[src/rtl/psum_pkg.sv]
// rtl/psum_pkg.sv - shared FSM encoding, stage count and lane-slice macro for psum_accumulator
`ifndef PSUM_PKG_SV
`define PSUM_PKG_SV

`define PSUM_LANE(bus, g, w) bus[((g)+1)*(w)-1 -: (w)]

package psum_pkg;
    typedef enum logic [1:0] {
        PS_IDLE = 2'd0,
        PS_RUN  = 2'd1,
        PS_DONE = 2'd2
    } ps_state_t;

    localparam int PSUM_STG = 3;
endpackage

`endif

[src/rtl/psum_lane_add.sv]
// rtl/psum_lane_add.sv - one signed psum lane adder; PSUM_SAT_EN selects saturation, otherwise wrap-around
module psum_lane_add #(
    parameter int W_PSUM = 32
) (
    input  logic [W_PSUM-1:0] a,
    input  logic [W_PSUM-1:0] b,
    output logic [W_PSUM-1:0] sum
);
`ifdef PSUM_SAT_EN
    logic [W_PSUM:0] wide;

    assign wide = {a[W_PSUM-1], a} + {b[W_PSUM-1], b};

    // The two top bits disagree only when the signed result left the W_PSUM range
    always_comb begin
        sum = wide[W_PSUM-1:0];
        if (wide[W_PSUM] != wide[W_PSUM-1])
            sum = wide[W_PSUM] ? {1'b1, {(W_PSUM-1){1'b0}}} : {1'b0, {(W_PSUM-1){1'b1}}};
    end
`else
    assign sum = a + b;
`endif
endmodule

[src/rtl/psum_accumulator.sv]
// rtl/psum_accumulator.sv - read-modify-write partial-sum engine with S3/S4 forwarding; optional PSUM_SAT_EN
module psum_accumulator
    import psum_pkg::*;
#(
    parameter int W_SIZE    = 9,
    parameter int W_CHANNEL = 9,
    parameter int Tout      = 4,
    parameter int W_PSUM    = 32,
    parameter int BUF_AW    = 16
) (
    input  logic                   clk,
    input  logic                   rstn,
    input  logic                   i_start,
    input  logic [W_SIZE-1:0]      cfg_width,
    input  logic [W_SIZE-1:0]      cfg_height,
    input  logic [W_CHANNEL-1:0]   cfg_q_channel,
    input  logic                   i_vld,
    input  logic [W_SIZE-1:0]      i_row,
    input  logic [W_SIZE-1:0]      i_col,
    input  logic [W_CHANNEL-1:0]   i_ci_tile,
    input  logic [Tout*W_PSUM-1:0] i_acc,
    output logic                   o_pb_rd_req,
    output logic [BUF_AW-1:0]      o_pb_rd_addr,
    input  logic [Tout*W_PSUM-1:0] pb_rd_data,
    output logic                   o_pb_wr_en,
    output logic [BUF_AW-1:0]      o_pb_wr_addr,
    output logic [Tout*W_PSUM-1:0] o_pb_wr_data,
    output logic                   o_out_vld,
    output logic [W_SIZE-1:0]      o_out_row,
    output logic [W_SIZE-1:0]      o_out_col,
    output logic [Tout*W_PSUM-1:0] o_out_data,
    output logic                   o_busy,
    output logic                   o_frame_done,
    output logic                   o_err
);
    localparam int DW = Tout * W_PSUM;

    ps_state_t state_q, state_d;

    logic [W_SIZE-1:0]    cfg_w_q, cfg_h_q;
    logic [W_CHANNEL-1:0] cfg_q_q;
    logic [PSUM_STG:0]    stg_vld;   // bit 0 = S1 ... bit PSUM_STG = S4
    logic                 accept, beat_bad, area_bad, err_q;

    logic [BUF_AW-1:0] s1_addr, s2_addr, s3_addr, s4_addr;
    logic [W_SIZE-1:0] s1_row, s1_col, s2_row, s2_col, s3_row, s3_col;
    logic              s1_first, s1_last, s1_final;
    logic              s2_first, s2_last, s2_final;
    logic              s3_last, s3_final;
    logic [DW-1:0]     s1_acc, s2_acc, s3_data, s4_data, operand, sum_all;

    assign accept   = i_vld && (state_q == PS_RUN) && !i_start;
    assign beat_bad = (i_col >= cfg_w_q) || (i_row >= cfg_h_q) || (i_ci_tile >= cfg_q_q);
    assign area_bad = (64'(cfg_width) * 64'(cfg_height)) > (64'd1 << BUF_AW);

    always_comb begin
        state_d = state_q;
        case (state_q)
            PS_IDLE: if (i_start) state_d = PS_RUN;
            PS_RUN: begin
                if (i_start)
                    state_d = PS_RUN;
                else if (stg_vld[2] && s3_final)
                    state_d = PS_DONE;
            end
            PS_DONE: state_d = i_start ? PS_RUN : PS_IDLE;
            default: state_d = PS_IDLE;
        endcase
    end

    always_ff @(posedge clk or negedge rstn) begin
        if (!rstn) begin
            state_q <= PS_IDLE;
            err_q   <= 1'b0;
        end else begin
            state_q <= state_d;
            if (i_start)
                err_q <= area_bad;
            else if ((i_vld && state_q == PS_IDLE) || (accept && beat_bad))
                err_q <= 1'b1;
        end
    end

    // A first-tile beat overwrites, so it never looks at stored or in-flight data
    always_comb begin
        operand = pb_rd_data;
        if (s2_first)
            operand = '0;
        else if (stg_vld[2] && s3_addr == s2_addr)
            operand = s3_data;
        else if (stg_vld[3] && s4_addr == s2_addr)
            operand = s4_data;
    end

    for (genvar g = 0; g < Tout; g++) begin : g_lane
        psum_lane_add #(.W_PSUM(W_PSUM)) u_add (
            .a   (`PSUM_LANE(operand, g, W_PSUM)),
            .b   (`PSUM_LANE(s2_acc, g, W_PSUM)),
            .sum (`PSUM_LANE(sum_all, g, W_PSUM))
        );
    end

    always_ff @(posedge clk or negedge rstn) begin
        if (!rstn) begin
            cfg_w_q  <= '0;
            cfg_h_q  <= '0;
            cfg_q_q  <= '0;
            stg_vld  <= '0;
            s1_addr  <= '0;
            s1_row   <= '0;
            s1_col   <= '0;
            s1_first <= 1'b0;
            s1_last  <= 1'b0;
            s1_final <= 1'b0;
            s1_acc   <= '0;
            s2_addr  <= '0;
            s2_row   <= '0;
            s2_col   <= '0;
            s2_first <= 1'b0;
            s2_last  <= 1'b0;
            s2_final <= 1'b0;
            s2_acc   <= '0;
            s3_addr  <= '0;
            s3_row   <= '0;
            s3_col   <= '0;
            s3_last  <= 1'b0;
            s3_final <= 1'b0;
            s3_data  <= '0;
            s4_addr  <= '0;
            s4_data  <= '0;
        end else begin
            if (i_start) begin
                cfg_w_q <= cfg_width;
                cfg_h_q <= cfg_height;
                cfg_q_q <= cfg_q_channel;
            end
            stg_vld  <= i_start ? '0 : {stg_vld[PSUM_STG-1:0], accept};

            s1_addr  <= BUF_AW'(i_row) * BUF_AW'(cfg_w_q) + BUF_AW'(i_col);
            s1_row   <= i_row;
            s1_col   <= i_col;
            s1_first <= (i_ci_tile == '0);
            s1_last  <= (i_ci_tile == cfg_q_q - W_CHANNEL'(1));
            s1_final <= (i_ci_tile == cfg_q_q - W_CHANNEL'(1)) &&
                        (i_row == cfg_h_q - W_SIZE'(1)) && (i_col == cfg_w_q - W_SIZE'(1));
            s1_acc   <= i_acc;

            s2_addr  <= s1_addr;
            s2_row   <= s1_row;
            s2_col   <= s1_col;
            s2_first <= s1_first;
            s2_last  <= s1_last;
            s2_final <= s1_final;
            s2_acc   <= s1_acc;

            s3_addr  <= s2_addr;
            s3_row   <= s2_row;
            s3_col   <= s2_col;
            s3_last  <= s2_last;
            s3_final <= s2_final;
            s3_data  <= sum_all;

            s4_addr  <= s3_addr;
            s4_data  <= s3_data;
        end
    end

    assign o_pb_rd_req  = stg_vld[0] && !s1_first;
    assign o_pb_rd_addr = s1_addr;
    assign o_pb_wr_en   = stg_vld[2];
    assign o_pb_wr_addr = s3_addr;
    assign o_pb_wr_data = s3_data;
    assign o_out_vld    = stg_vld[2] && s3_last;
    assign o_out_row    = s3_row;
    assign o_out_col    = s3_col;
    assign o_out_data   = s3_data;
    assign o_busy       = (state_q == PS_RUN);
    assign o_frame_done = (state_q == PS_DONE);
    assign o_err        = err_q;
endmodule
[config.mk]
export PLATFORM = asap7
export DESIGN_NAME = psum_accumulator
export DESIGN_NICKNAME = d
export VERILOG_FILES = /design/src/rtl/psum_pkg.sv /design/src/rtl/psum_lane_add.sv /design/src/rtl/psum_accumulator.sv
export SDC_FILE = /design/constraint.sdc
export NUM_CORES = 1
export LEC_CHECK = 0
export BUFFER_PORTS_ARGS = -buffer_cell BUFx2_ASAP7_75t_R
export CORE_AREA = 1.2 1.2 32.4 32.6
export CORNER = BC
export CTS_BUF_LIST = BUFx8_ASAP7_75t_R BUFx16f_ASAP7_75t_R
export CTS_CLUSTER_SIZE = 16
export DETAILED_ROUTE_END_ITERATION = 6
export DIE_AREA = 0 0 33.6 33.8
export MAX_ROUTING_LAYER = M5
export PLACE_DENSITY = 0.88
export SLEW_MARGIN = 20
export SYNTH_ARGS = -nofsm -noshare
export SYNTH_HDL_FRONTEND = slang
export SYNTH_HIERARCHICAL = 1
export SYNTH_MINIMUM_KEEP_SIZE = 0
export SYNTH_SLANG_ARGS = --single-unit
[constraint.sdc]
# times in ps, capacitances in fF
create_clock -name clk -period 1172 [get_ports clk]
set_clock_uncertainty 10 [all_clocks]
set_input_delay 58.6 -clock clk [delete_from_list [all_inputs] [get_ports clk]]
set_output_delay 58.6 -clock clk [all_outputs]
set_load 1 [all_outputs]
* Word-level counts from Yosys, hierarchy flattened
Cells that the tools add are included.
** Word-level totals
- Flip-flop bits (word level) :: 672
- Input port bits :: 314
- Output and inout port bits :: 312
- Word-level logic and storage cells :: 82
** Operators by class
- $add $sub $neg :: 8
- Multiply operators :: 2
- Magnitude comparators :: 4
- Equal/unequal tests :: 9
- Muxes and demuxes :: 11
- Reduce and logical (&&, ||, !) cells :: 20
** Operators by type and width (number)
- two-way mux 128 bit :: 3
- adder 32 bit :: 4
- == test 16 bit :: 2
- == test 9 bit :: 3
- >= comparator 9 bit :: 3
- subtractor 9 x 1 -> 9 bit (second input constant) :: 3
- > comparator 18 x 17 -> 1 bit (second input constant) :: 1
- multiplier 9 x 9 -> 18 bit :: 1
- adder 16 x 9 -> 16 bit :: 1
- multiplier 9 x 9 -> 16 bit :: 1
- logical AND 1 bit :: 11
- logical NOT 9 bit :: 1
- two-way mux 2 bit :: 3
- case mux 2 bit (3 select lines) :: 1
- two-way mux 4 bit :: 1
- logical OR 1 bit :: 3
- two-way mux 1 bit :: 3
- != test 3 x 2 -> 1 bit (second input constant) :: 1
- == test 2 x 1 -> 1 bit (second input constant) :: 1
- == test 2 bit (second input constant) :: 1
- logical NOT 1 bit :: 2
- logical NOT 2 bit :: 1
- != test 2 bit (second input constant) :: 1
- AND reduction 2 bit :: 1
- nonzero test 2 bit :: 1

* Longest topological paths before layout
Gate-level depths: netlist of run 1.
- Depth in word-level cells :: 7
- Depth in mapped cells :: 24
- Mapped depth without buffers :: 22

* Hierarchy
Netlist of run 1, hierarchy kept.
** Modules (own cells, without submodules)
- psum_accumulator :: instances 1, cells each 2862, area each 447.927 um2, sequential area each 254.742 um2
- psum_lane_add :: instances 4, cells each 273, area each 32.251 um2, sequential area each 0.000 um2

* Worst setup path before layout of run 1
OpenSTA, ideal clock, no wires.
- Path kind :: input to register
- From :: input i_row[1]
- To :: register s1_addr[15] (netlist: o_pb_rd_addr[15])
- Library setup time :: 14.7 ps
- Arrival :: 576.9 ps
- Data required time :: 1147.3 ps
- Slack :: 570.5 ps
- Stages :: 23
- Path buffers :: 2
- Path through :: BUFx2 BUFx2 AND2x2 XNOR2x2 XNOR2x2 FAx1 XOR2x2 XNOR2x2 FAx1 INVx1 FAx1 FAx1 INVx1 FAx1 MAJx2 AO21x1 OA211x2 OR4x1 OA22x2 OA21x2 OA33x2 AO21x1 XNOR2x2
** On the way
- Longest elaborated chain between the ends :: 2
** RTL lines
- from (decl) :: line psum_accumulator.sv:18 : input logic [W_SIZE-1:0] i_row,
- multiplier 9 x 9 -> 16 bit :: line psum_accumulator.sv:139 : s1_addr <= BUF_AW'(i_row) * BUF_AW'(cfg_w_q) + BUF_AW'(i_col);
- adder 16 x 9 -> 16 bit :: line psum_accumulator.sv:139
- to (signal assigned) :: line psum_accumulator.sv:139
- to (decl) :: line psum_accumulator.sv:45 : logic [BUF_AW-1:0] s1_addr, s2_addr, s3_addr, s4_addr;
No other way between the ends.
A chain may end at the register's enable or synchronous reset.

* Worst setup path in the final report of run 1
- From :: register stg_vld[2]
- To :: register s3_data[54] (netlist: o_out_data[54])
** On the way
- Longest elaborated chain between the ends :: 4
** RTL lines
- from (decl) :: line psum_accumulator.sv:42 : logic [PSUM_STG:0] stg_vld;
- from (signal assigned) :: line psum_accumulator.sv:137 : stg_vld <= i_start ? '0 : {stg_vld[PSUM_STG-1:0], accept};
- logical AND 1 bit :: line psum_accumulator.sv:89 : else if (stg_vld[2] && s3_addr == s2_addr)
- two-way mux 128 bit :: line psum_accumulator.sv:89
- two-way mux 128 bit :: line psum_accumulator.sv:87 : if (s2_first)
- named net operand[32] :: line psum_accumulator.sv:50 : logic [DW-1:0] s1_acc, s2_acc, s3_data, s4_data, operand, sum_all;
- adder 32 bit :: line psum_lane_add.sv:21 : assign sum = a + b;
- named net sum_all[54] :: line psum_accumulator.sv:50
- to (signal assigned) :: line psum_accumulator.sv:161 : s3_data <= sum_all;
- to (decl) :: line psum_accumulator.sv:50
The timed path passes the listed nets, and every way through them passes these cells.

==> results of run 1 <==
==> stage by stage <==
| step | hold WS [ps] | std cells |
|---|---|---|
| floorplan | 20.8 | 4625 |
| global placement | 20.9 | 5293 |
| detailed placement | 21.1 | 5293 |
| CTS | 0.0262 | 5898 |
| global route | 1.16 | 5912 |
| finish | 4.56 | 5912 |
==> state kept, by name, indices dropped and copies added, names as in the netlist, 16 cells and up <==
| register | cells |
|---|---|
| o_out_data | 128 |
| s1_acc | 128 |
| s2_acc | 128 |
| s4_data | 128 |
| o_pb_rd_addr | 16 |
| o_pb_wr_addr | 16 |
| s2_addr | 16 |
| s4_addr | 16 |
==> where the power goes <==
group	switching, mW	total (mW)	internal, mW
Sequential	0.0871	1.00	0.915
Clock	0.310	0.663	0.352
Combinational	0.571	1.22	0.646
==> cells in the mapped netlist (2+ instances only) <==
master,instances
AO21x1_ASAP7_75t_R,192
BUFx3_ASAP7_75t_R,2
BUFx4f_ASAP7_75t_R,13
AO222x2_ASAP7_75t_R,6
AND4x1_ASAP7_75t_R,27
OR2x4_ASAP7_75t_R,4
AO211x2_ASAP7_75t_R,18
AO22x1_ASAP7_75t_R,16
AO221x2_ASAP7_75t_R,4
MAJx2_ASAP7_75t_R,160
OA21x2_ASAP7_75t_R,175
XOR2x1_ASAP7_75t_R,13
NAND3x1_ASAP7_75t_R,4
INVx1_ASAP7_75t_R,688
AND3x1_ASAP7_75t_R,82
AND2x4_ASAP7_75t_R,4
AND2x2_ASAP7_75t_R,409
OAI22x1_ASAP7_75t_R,4
OR2x6_ASAP7_75t_R,5
NOR2x1_ASAP7_75t_R,167
XOR2x2_ASAP7_75t_R,233
OA22x2_ASAP7_75t_R,12
AOI21x1_ASAP7_75t_R,31
OR5x1_ASAP7_75t_R,6
AND5x1_ASAP7_75t_R,8
NAND2x1_ASAP7_75t_R,180
AOI22x1_ASAP7_75t_R,4
OR2x2_ASAP7_75t_R,39
OAI21x1_ASAP7_75t_R,8
OR3x1_ASAP7_75t_R,21
FAx1_ASAP7_75t_R,101
XNOR2x2_ASAP7_75t_R,136
AO221x1_ASAP7_75t_R,44
OR4x1_ASAP7_75t_R,11
BUFx2_ASAP7_75t_R,242
DFFASRHQNx1_ASAP7_75t_R,672
AO21x2_ASAP7_75t_R,4
AOI211x1_ASAP7_75t_R,26
AO32x1_ASAP7_75t_R,7
OA211x2_ASAP7_75t_R,170
==> metal layers <==
metal	vias to the layer above	global-route usage (%)	part of all wire (%)	wire length [um]
M1	14853	-	-	-
M2	23284	32.7	27	4070
M3	4082	33.2	52	7740
M4	604	4.19	15	2280
M5	0	4.53	5.1	757
M6	0	-	0	0
M7	-	-	0	0
==> worst paths after layout <==
check | from | end | slack [ps] | cells after the start
hold reg to reg | s1_acc[106] | s2_acc[106] | 11 | 1
max in group asynchronous | rstn | s4_data[47] | 847 | 9
setup / recovery | stg_vld[2] | o_out_data[54] | 479 | 16
hold / removal | i_acc[108] | s1_acc[108] | 5 | 4
setup reg to reg | stg_vld[2] | o_out_data[54] | 479 | 16
min in group asynchronous | rstn | o_pb_wr_addr[3] | 9 | 5
==> worst max-delay path, stage by stage (launching register included) <==
cell and delay, ps:
DFFASRHQNx1_ASAP7_75t_R 62, AO21x1_ASAP7_75t_R 24, AO221x1_ASAP7_75t_R 22, OR5x1_ASAP7_75t_R 33, OR4x2_ASAP7_75t_R 56, BUFx6f_ASAP7_75t_R 49
OA211x2_ASAP7_75t_R 81, OA21x2_ASAP7_75t_R 22, AND2x2_ASAP7_75t_R 17, FAx1_ASAP7_75t_R 21, INVx1_ASAP7_75t_R 12, MAJx2_ASAP7_75t_R 21
MAJx2_ASAP7_75t_R 22, AO21x1_ASAP7_75t_R 30, AO21x1_ASAP7_75t_R 32, AO21x1_ASAP7_75t_R 22, XOR2x2_ASAP7_75t_R 25
==> cells by family after synthesis <==
logic type	share of synthesized area, %
flops	44.2
fa+ha+maj	7.21
compound gates	14.3
simple gates	15.0
other cells	0.00758
xor+xnor	10.7
buf+inv	8.57
==> area by class of cell <==
class                   instances  share of cell area, %
clock buffers                  47                   2.05
tie cells                     672                   4.19
flip-flops and latches        672                   36.3
multi-input cells            2336                   38.9
repair buffers               1207                   13.0
inverters                     688                   4.29
well taps                     288                   1.20
clock inverters                 2                 0.0832
==> placed cells by master, fill, tap and decap left out, drive strengths merged, types with 11 or more instances in the layout <==
master | synthesis | routed
OA22 | 12 | 12
AO211 | 18 | 18
AO221 | 48 | 48
OR3 | 21 | 21
XNOR2 | 137 | 137
AO21 | 196 | 196
MAJ | 160 | 160
FA | 101 | 101
NOR2 | 167 | 167
AO22 | 16 | 16
AOI21 | 31 | 31
AND4 | 28 | 28
XOR2 | 246 | 246
INV | 688 | 689
AOI211 | 26 | 26
AND2 | 413 | 413
OR2 | 48 | 48
OR4 | 11 | 11
AND3 | 82 | 82
NAND2 | 180 | 180
OA21 | 175 | 175
BUF | 257 | 1254
DFFASRHQN | 672 | 672
TIEHI | 1 | 672
OA211 | 170 | 170
==> timing repair <==
item,CTS,global route
gates resized for setup,0,0
endpoints found under the hold margin,222,13
hold buffers,556,5
==> key figures, run 1 <==
Status
  – Status: finished, violations left
  – Violations in the final reports: slew limit

Layout
  – # fillers: just under 4000
  – Number of antenna cells inserted: 0
  – Post-layout instance area: 701 um2
  – Area of combinational cells with multiple inputs: 273 um2
  – Total Nets Final: 6039
  – Flip-flop and latch area: between 200 and 300 um2
  – Core Util, Final: 72.5%
  – Area added between synthesis and finish: 21.6%
  – Fraction of final layout cells sized beyond drive strength 1: between 40% and 50%

Floorplanning
  – Die outline width: 33.6 um
  – Total Die Area: 1140 um2
  – Overall die height: 33.8 um
  – Starting utilization of the core area: between 50% and 60%
  – Placeable core region: 967 um2
  – IO Count: 626
  – Number of cell rows: 115

Hold path
  – Worst hold path type: input port to flop

Clocking
  – Maximum number of buffers from clock root to sink: 3
  – Post CTS Setup Buffer Count: 0
  – Number of sinks on the clock net: 672
  – Number of buffers added by the clock tree synthesis step: 47
  – CTS Root Buffer Type: BUFx8_ASAP7_75t_R
  – CTS clock-pin slew for the worst setup and hold paths: 12 ps
  – Clock tree from TritonCTS: done
  – Skew-Pair Late Insertion Delay: 82 ps
  – Maximum level of the CTS H-tree: 2

Setup path
  – Crit path kind: flop to flop
  – Maximum fanout count along the critical path: 97
  – Startpoint type of the worst setup path: flop
  – Capturing element type of the critical path: flop
  – Req. time, crit path: 1222 ps
  – Arrival time at the worst endpoint: 742 ps

Route
  – Via count: 42823
  – First-pass iteration count of the detailed router: 4
  – Via density: roughly 7.2
  – Residual antenna-violating net count after detailed routing: 0
  – Starting DRT DRC Count: 1229
  – Total Routed Length: about 15 mm
  – WL/cell: 2.51 um
  – Remaining design rule violation count: 0

Placed design
  – Placed inst area: 643 um2
  – HPWL reported at the end of detailed placement: 10.2 mm
  – Weighted congestion reported at the end of routability-driven placement: 0.712
  – IO buf count: 625
  – Worst Setup Slack post-DPL: 541 ps

STA
  – Final slew viol count: 61
  – Slew HR: -20.9%
  – Transition time at the pin with the least slew margin: around 390 ps
  – Unrepaired setup endpoints after global routing: false
  – Endpoints failing hold: 0
  – Tmin final: 693 ps
  – Finish-stage setup viols: 0
  – Worst Slack Setup Final: around 480 ps
  – Share of the cycle needed by the critical path after routing: 59.1%
  – Peak Freq: between 1000 and 1500 MHz
  – Setup_tns: 0 ps

Logic synthesis
  – Cell taking the most area after synthesis: DFFASRHQNx1_ASAP7_75t_R
  – Top cells by area in the synthesized netlist: DFFASRHQNx1_ASAP7_75t_R, XOR2x2_ASAP7_75t_R, AND2x2_ASAP7_75t_R, INVx1_ASAP7_75t_R, XNOR2x2_ASAP7_75t_R
  – Synth top area share: 44.2%
  – Syn Std Cell Area: a little under 600 um2
  – Ys Warns: 36
  – Proportion of synthesized chip area in sequential cells: 44.2%
  – Share of synthesized registers carrying an async set or reset: 100%
  – Most frequently used flop master after synthesis: DFFASRHQNx1_ASAP7_75t_R
  – Synthesis-stage register bit count: 672
  – Netlist cell types: 46
  – Synthesized netlist cell count: 3954
  – Avg Cell Area, Syn: 0.146 um2

Pwr
  – Total Power Consumption: 2.88 mW
  – Power Density: 4110 nW/um2
  – Leakage: between 300 and 400 nW
  – Worst supply voltage drop on vdd: 0.00338 V

GRT
  – Overflow after GRT: 0
  – Via count of the first global-routing pass: 39128
  – First-pass GRT wire length: 22.1 mm
  – Overall Global Routing Usage: between 15 and 20%
  – Pin count of the biggest net entering global routing: 168

Run
  – Max-cap violations: 0
Power figures use the tool's default switching activity.
==> run 2: changes to the inputs <==
- ABC_AREA: unset -> 1
- CORE_AREA: 1.2 1.2 32.4 32.6 -> 1.2 1.2 34.4 34.6
- DIE_AREA: 0 0 33.6 33.8 -> 0 0 35.6 35.8
- clock period: 1172 -> 650 ps (I/O delays scaled with it)
==> key figures, run 2 <==
Route
  – Via count: 52085 (was 42823)
  – Remaining design rule violation count: 0 (unchanged)
  – First-pass iteration count of the detailed router: 4 (unchanged)
  – Residual antenna-violating net count after detailed routing: 0 (unchanged)
  – Starting DRT DRC Count: 1297 (was 1229)
  – Total Routed Length: 18.8 mm (was 14.9 mm)
  – WL/cell: 2.58 um (was 2.51 um)
  – Via density: 7.13 (was 7.24)

Placed design
  – Weighted congestion reported at the end of routability-driven placement: 0.698 (was 0.712)
  – HPWL reported at the end of detailed placement: 12.0 mm (was 10.2 mm)
  – IO buf count: 625 (unchanged)

STA
  – Tmin final: 591 ps (was 693 ps)
  – Share of the cycle needed by the critical path after routing: 90.9% (was 59.1%)
  – Finish-stage setup viols: 0 (unchanged)
  – Endpoints failing hold: 0 (unchanged)
  – Peak Freq: 1690 MHz (was 1440 MHz)
  – Transition time at the pin with the least slew margin: 254 ps (was 387 ps)
  – Final slew viol count: 0 (was 61)
  – Slew HR: 20.5% (was -20.9%)
  – Setup_tns: 0 ps (unchanged)
  – Unrepaired setup endpoints after global routing: false (unchanged)

Layout
  – Most frequent standard cell in the layout excluding fill and tap cells: BUFx2_ASAP7_75t_R (unchanged)
  – Total Nets Final: 7403 (was 6039)
  – Number of antenna cells inserted: 0 (unchanged)
  – Top library cells by usage in the layout, fill and taps aside: BUFx2_ASAP7_75t_R, INVx1_ASAP7_75t_R, DFFASRHQNx1_ASAP7_75t_R, TIEHIx1_ASAP7_75t_R, NAND2x1_ASAP7_75t_R (was BUFx2_ASAP7_75t_R, INVx1_ASAP7_75t_R, DFFASRHQNx1_ASAP7_75t_R, TIEHIx1_ASAP7_75t_R, AND2x2_ASAP7_75t_R)
  – Area added between synthesis and finish: 25.2% (was 21.6%)
  – Core Util, Final: 74.6% (was 72.5%)
  – Fraction of final layout cells sized beyond drive strength 1: 36.8% (was 47.0%)

Pwr
  – Power Density: 6810 nW/um2 (was 4110 nW/um2)
  – Worst supply voltage drop on vdd: 0.00450 V (was 0.00338 V)
  – Leakage: 435 nW (was 378 nW)

Logic synthesis
  – Top cells by area in the synthesized netlist: DFFASRHQNx1_ASAP7_75t_R, AOI21x1_ASAP7_75t_R, NAND2x1_ASAP7_75t_R, OAI21x1_ASAP7_75t_R, INVx1_ASAP7_75t_R (was DFFASRHQNx1_ASAP7_75t_R, XOR2x2_ASAP7_75t_R, AND2x2_ASAP7_75t_R, INVx1_ASAP7_75t_R, XNOR2x2_ASAP7_75t_R)
  – List of most frequent post-synthesis cells: INVx1_ASAP7_75t_R, DFFASRHQNx1_ASAP7_75t_R, NAND2x1_ASAP7_75t_R (was INVx1_ASAP7_75t_R, DFFASRHQNx1_ASAP7_75t_R, AND2x2_ASAP7_75t_R)
  – Ys Warns: 36 (unchanged)
  – Avg Cell Area, Syn: 0.138 um2 (was 0.146 um2)
  – Synthesized netlist cell count: 4765 (was 3954)
  – Synthesis-stage register bit count: 672 (unchanged)
  – Synth top area share: 38.8% (was 44.2%)
  – Syn Std Cell Area: 656 um2 (was 577 um2)
  – Netlist cell types: 39 (was 46)
  – Leading cell type by number of instances after synthesis: INVx1_ASAP7_75t_R (unchanged)
  – Most frequently used flop master after synthesis: DFFASRHQNx1_ASAP7_75t_R (unchanged)
  – Cell taking the most area after synthesis: DFFASRHQNx1_ASAP7_75t_R (unchanged)
  – Share of synthesized registers carrying an async set or reset: 100% (unchanged)
  – Proportion of synthesized chip area in sequential cells: 38.8% (was 44.2%)

Clocking
  – CTS Root Buffer Type: BUFx8_ASAP7_75t_R (unchanged)
  – Skew-Pair Late Insertion Delay: 83 ps (was 82 ps)
  – Maximum number of buffers from clock root to sink: 3 (unchanged)
  – CTS clock-pin slew for the worst setup and hold paths: 12 ps (about the same)
  – Number of sinks on the clock net: 672 (unchanged)
  – Number of buffers added by the clock tree synthesis step: 48 (was 47)
  – Maximum level of the CTS H-tree: 2 (unchanged)
  – Clock tree from TritonCTS: done (unchanged)

GRT
  – M3 GRT Util: 40.5% (was 33.2%)
  – Pin count of the biggest net entering global routing: 135 (was 168)
  – Overflow after GRT: 0 (unchanged)
  – Overall Global Routing Usage: 22.9% (was 19.9%)
  – Busiest layer in global routing: M3 (unchanged)
  – Global routing M4 resource utilization: 3.80% (was 4.19%)
  – Via count of the first global-routing pass: 48530 (was 39128)
  – First-pass GRT wire length: 28.2 mm (was 22.1 mm)
  – M2 track utilization from global routing: 35.5% (was 32.7%)

Setup path
  – Capturing element type of the critical path: flop (unchanged)
  – Arrival time at the worst endpoint: 641 ps (was 742 ps)
  – Startpoint type of the worst setup path: flop (unchanged)
  – Req. time, crit path: 701 ps (was 1222 ps)
  – Crit path kind: flop to flop (unchanged)
  – Maximum fanout count along the critical path: 11 (was 97)

Hold path
  – Worst hold path type: input port to asynchronous set/reset pin (was input port to flop)

Floorplanning
  – Overall die height: 35.8 um (was 33.8 um)
  – Starting utilization of the core area: 59.6% (about the same)
  – Die outline width: 35.6 um (was 33.6 um)
  – Total Die Area: 1270 um2 (was 1140 um2)
  – Number of cell rows: 123 (was 115)
  – Placeable core region: 1100 um2 (was 967 um2)
  – IO Count: 626 (unchanged)

Run
  – Max-cap violations: 0 (unchanged)

Status
  – Status: completed (was finished, violations left)
[run 2: kinds of logic (layout without fill, tap and decap cells)]
logic type | count (synthesis) | in the layout | share of synthesized area, %
AOI/OAI and AO/OA | 1057 | 1057 | 18.0
other | 1 | 672 | 0.00667
and+or+nand+nor | 1360 | 1360 | 21.0
DFF | 672 | 672 | 38.8
buffers and inverters | 1169 | 2725 | 9.08
adders and majority gates | 105 | 105 | 3.22
xor gates and xnor gates | 401 | 401 | 9.93
[run 2: stage by stage]
| stage | instance area, um2 | setup slack, ps | hold WS (ps) | instances | total power [mW] |
|---|---|---|---|---|---|
| after global placement | 726 | 97.9 | 20.9 | 6162 | 4.10 |
| after floorplan | 686 | 146 | 5.60 | 5436 | 3.73 |
| final | 821 | 59.3 | 3.10 | 7300 | 5.59 |
| after detailed placement | 726 | 96.2 | 21.1 | 6162 | 4.14 |
| after CTS | 820 | 85.3 | 0.0565 | 7297 | 5.49 |
| after global routing | 821 | 49.5 | 0.700 | 7300 | 5.72 |
[run 2: cell type report]
type,instances,area [um2]
multi-input cells,2923,342
fillers,3962,280
flip-flops and latches,672,255
repair buffers,1741,129
inverters,930,41.6
tie cells,672,29.4
clock buffers,49,15.0
well taps,308,8.98
clock inverters,5,0.569
[run 2: per-layer routing]
metal | part of all wire [%] | routed length, um | vias up
M7 | 0 | 0 | -
M1 | - | - | 17859
M6 | 0 | 0 | 0
M3 | 54 | 10200 | 5300
M4 | 14 | 2660 | 802
M2 | 26 | 4920 | 28124
M5 | 5.6 | 1060 | 0
[run 2: where the power goes]
part	total (mW)	internal [mW]	switching (mW)
Clock	1.25	0.664	0.590
Sequential	1.79	1.64	0.156
Combinational	2.55	1.16	1.39
Total	5.59	3.46	2.13
[run 2: critical path, cell delays in order, from the launching register on]
cell and delay [ps]:
DFFASRHQNx1_ASAP7_75t_R 76, INVx1_ASAP7_75t_R 44, NAND2x1_ASAP7_75t_R 24, FAx1_ASAP7_75t_R 46
FAx1_ASAP7_75t_R 45, INVx1_ASAP7_75t_R 16, FAx1_ASAP7_75t_R 33, INVx1_ASAP7_75t_R 15
FAx1_ASAP7_75t_R 44, FAx1_ASAP7_75t_R 57, XOR2x2_ASAP7_75t_R 36, INVx1_ASAP7_75t_R 11
AO21x1_ASAP7_75t_R 18, AO21x1_ASAP7_75t_R 19, AO221x1_ASAP7_75t_R 28, AND3x1_ASAP7_75t_R 15
NOR2x1_ASAP7_75t_R 8, XOR2x2_ASAP7_75t_R 24
[run 2: worst paths after layout]
| path | startpoint | end | slack (ps) | cells after the start |
|---|---|---|---|---|
| worst max-delay path | cfg_w_q[0] | o_pb_rd_addr[15] | 59 | 17 |
| worst min-delay path | rstn | cfg_q_q[0] | 3 | 5 |
| worst min register to register | s1_acc[4] | s2_acc[4] | 14 | 1 |
| worst max register to register | cfg_w_q[0] | o_pb_rd_addr[15] | 59 | 17 |
| min in group clk | pb_rd_data[57] | o_out_data[57] | 6 | 5 |
| max in group asynchronous | rstn | s2_acc[118] | 509 | 6 |
[run 2: what timing repair did]
action | CTS | global route
hold buffers | 1081 | 0
setup buffers | 0 | 0
endpoints found under the hold margin | 333 | 0
==> run 3: changes to the inputs <==
- ABC_AREA: 1 -> unset
- CORE_AREA: 1.2 1.2 34.4 34.6 -> 1.2 1.2 32.6 32.8
- DIE_AREA: 0 0 35.6 35.8 -> 0 0 33.8 34
==> key figures, run 3 (same netlist as run 1, synthesis figures left out) <==
Status
  – Status: completed (unchanged)

Setup path
  – Crit path kind: flop to flop (unchanged)
  – Launch instance of the worst register-to-register path: cfg_w_q[2] (was cfg_w_q[0])
  – Req. time, crit path: 705 ps (was 701 ps)
  – Cells along the critical path: INVx1, AND2x2, XNOR2x2, XNOR2x2, FAx1, XOR2x2, XNOR2x2, FAx1, INVx1, FAx1, FAx1, INVx1, FAx1, MAJx2, AO21x1, OA211x2, OR4x1, OA22x2, OA21x2, OA33x2, AO21x1, XNOR2x2 (was INVx1, NAND2x1, FAx1, FAx1, INVx1, FAx1, INVx1, FAx1, FAx1, XOR2x2, INVx1, AO21x1, AO21x1, AO221x1, AND3x1, NOR2x1, XOR2x2)
  – Startpoint type of the worst setup path: flop (unchanged)
  – Top cell by count, worst path: FAx1_ASAP7_75t_R (unchanged)
  – Register-to-register path setup slack: 15 ps (was 59 ps)
  – Maximum cell stage delay along the critical path: 51 ps (was 76 ps)
  – Maximum fanout count along the critical path: 11 (unchanged)
  – Arrival time at the worst endpoint: 690 ps (was 641 ps)
  – Capturing element type of the critical path: flop (unchanged)
  – Cell depth of the worst flop-to-flop path: 22 (was 17)
  – Worst-path cell with the longest stage delay: DFFASRHQNx1_ASAP7_75t_R (unchanged)
  – Endpoint of the most critical register-to-register path: o_pb_rd_addr[15] (unchanged)

Route
  – Starting DRT DRC Count: 1523 (was 1297)
  – Via count: 46914 (was 52085)
  – First-pass iteration count of the detailed router: 5 (was 4)
  – Via density: 7.39 (was 7.13)
  – Remaining design rule violation count: 0 (unchanged)
  – WL/cell: 2.73 um (was 2.58 um)
  – Residual antenna-violating net count after detailed routing: 0 (unchanged)
  – Total Routed Length: 17.3 mm (was 18.8 mm)

Floorplanning
  – Number of cell rows: 116 (was 123)
  – IO Count: 626 (unchanged)
  – Overall die height: 34 um (was 35.8 um)
  – Die outline width: 33.8 um (was 35.6 um)
  – Placeable core region: 981 um2 (was 1100 um2)
  – Total Die Area: 1150 um2 (was 1270 um2)
  – Starting utilization of the core area: 58.8% (was 59.6%)

Pwr
  – Leakage: 397 nW (was 435 nW)
  – Worst supply voltage drop on vdd: 0.00497 V (was 0.00450 V)
  – Power Density: 7310 nW/um2 (was 6810 nW/um2)
  – Total Power Consumption: 5.36 mW (was 5.59 mW)

Hold path
  – Worst hold path type: input port to flop (was input port to asynchronous set/reset pin)
  – Critical hold path startpoint: i_col[1]
  – Hold-critical path endpoint: s1_col[1]
  – Worst hold stages: 5

Placed design
  – IO buf count: 625 (unchanged)
  – HPWL reported at the end of detailed placement: 10.3 mm (was 12.0 mm)
  – Weighted congestion reported at the end of routability-driven placement: 0.708 (was 0.698)

Layout
  – Area of combinational cells with multiple inputs: 273 um2 (was 342 um2)
  – Area added between synthesis and finish: 27.1% (was 25.2%)
  – Most frequent standard cell in the layout excluding fill and tap cells: BUFx2_ASAP7_75t_R (unchanged)
  – Number of antenna cells inserted: 0 (unchanged)
  – Flip-flop and latch area: 255 um2 (unchanged)
  – Fraction of final layout cells sized beyond drive strength 1: 50.8% (was 36.8%)
  – Total Nets Final: 6469 (was 7403)
  – Top library cells by usage in the layout, fill and taps aside: BUFx2_ASAP7_75t_R, INVx1_ASAP7_75t_R, DFFASRHQNx1_ASAP7_75t_R, TIEHIx1_ASAP7_75t_R, AND2x2_ASAP7_75t_R (was BUFx2_ASAP7_75t_R, INVx1_ASAP7_75t_R, DFFASRHQNx1_ASAP7_75t_R, TIEHIx1_ASAP7_75t_R, NAND2x1_ASAP7_75t_R)
  – # fillers: 3537 (was 3962)

STA
  – Finish-stage setup viols: 0 (unchanged)
  – Tmin final: 635 ps (was 591 ps)
  – Setup_tns: 0 ps (unchanged)
  – Slew HR: 17.6% (was 20.5%)
  – Final slew viol count: 0 (unchanged)
  – Transition time at the pin with the least slew margin: 264 ps (was 254 ps)
  – Share of the cycle needed by the critical path after routing: 97.6% (was 90.9%)
  – Unrepaired setup endpoints after global routing: false (unchanged)
  – Peak Freq: 1580 MHz (was 1690 MHz)
  – Endpoints failing hold: 0 (unchanged)

GRT
  – Overall Global Routing Usage: 22.8% (was 22.9%)
  – Overflow after GRT: 0 (unchanged)
  – First-pass GRT wire length: 25.2 mm (was 28.2 mm)
  – Via count of the first global-routing pass: 42820 (was 48530)
  – Pin count of the biggest net entering global routing: 121 (was 135)

Clocking
  – Maximum level of the CTS H-tree: 2 (unchanged)
  – Maximum number of buffers from clock root to sink: 3 (unchanged)
  – CTS clock-pin slew for the worst setup and hold paths: 14 ps (was 12 ps)
  – Number of buffers added by the clock tree synthesis step: 48 (unchanged)
  – Skew-Pair Late Insertion Delay: 84 ps (was 83 ps)
  – CTS Root Buffer Type: BUFx8_ASAP7_75t_R (unchanged)
  – Number of sinks on the clock net: 672 (unchanged)
  – Clock tree from TritonCTS: done (unchanged)

Run
  – Max-cap violations: 0 (unchanged)
==> run 3: cell count changes in the layout (fill, tap and decap cells not counted), sizes merged, moves of 105 or more <==
cell / delta
BUF: -105
MAJ: +156
AOI21: -434
INV: -244
AND2: +305
OA211: +162
NAND2: -441
OAI21: -349
NOR2: -369
OA21: +164
==> run 3: how the worst max path moves through the flow <==
stage	cells after the start	from	to	slack (ps)
4_1_cts	20	cfg_w_q[2]	o_pb_rd_addr[15]	30
3_5_place_dp	20	cfg_w_q[2]	o_pb_rd_addr[15]	31
5_1_grt	22	cfg_w_q[2]	o_pb_rd_addr[15]	0.3
3_3_place_gp	20	cfg_w_q[2]	o_pb_rd_addr[15]	45
2_1_floorplan	22	cfg_w_q[1]	o_pb_rd_addr[15]	61
6_report	22	cfg_w_q[2]	o_pb_rd_addr[15]	15
==> run 3: area by class of cell <==
| cell class | instances | area share (%) |
|---|---|---|
| inverter | 688 | 4.10 |
| tap | 291 | 1.16 |
| clock inverter | 5 | 0.163 |
| multi-input combinational | 2336 | 37.2 |
| sequential | 672 | 34.7 |
| clock buffer | 49 | 2.04 |
| timing repair buffer | 1636 | 16.6 |
| tie | 672 | 4.01 |
==> run 3: metrics by stage <==
stage                     cells  worst slack [ps]  util (%)  hold WS (ps)  cell area, um2
after floorplan            4625              61.2         -          5.60             606
after global placement     5323              44.7      65.8          20.9             645
after global routing       6349             0.327      74.7         0.602             733
final                      6349              15.4      74.7          5.64             733
after CTS                  6346              30.1      74.7        0.0720             732
after detailed placement   5323              31.4      65.8          21.1             645
==> run 3: power by group <==
| part | switching, mW | total [mW] | leakage, nW | internal, mW |
|---|---|---|---|---|
| Clock | 0.596 | 1.27 | 15.8 | 0.670 |
| Sequential | 0.157 | 1.81 | 79.8 | 1.65 |
| Combinational | 1.08 | 2.29 | 302 | 1.21 |
| Total | 1.84 | 5.36 | 397 | 3.53 |
==> run 3: worst max-delay path, delay by kind of cell, from the launching register on <==
family,cells,cell delay (ps)
compound gates,6,140
xor+xnor,5,132
fa+ha+maj,6,161
buf+inv,3,63
flops,1,51
simple gates,2,59
==> run 3: layer usage <==
layer  wire length (um)  track usage [%]  part of all wire [%]
M6                    0                -                     0
M5                 1450             8.47                   8.4
M7                    0                -                     0
M4                 2700             4.71                    16
M2                 4320             34.6                    25
M3                 8860             38.0                    51
==> run 3: repair_timing <==
item                                    CTS  global route
hold endpoints to repair                308             0
hold buffers                            969             0
setup buffers                             0             1
endpoints found under the setup margin    0             1
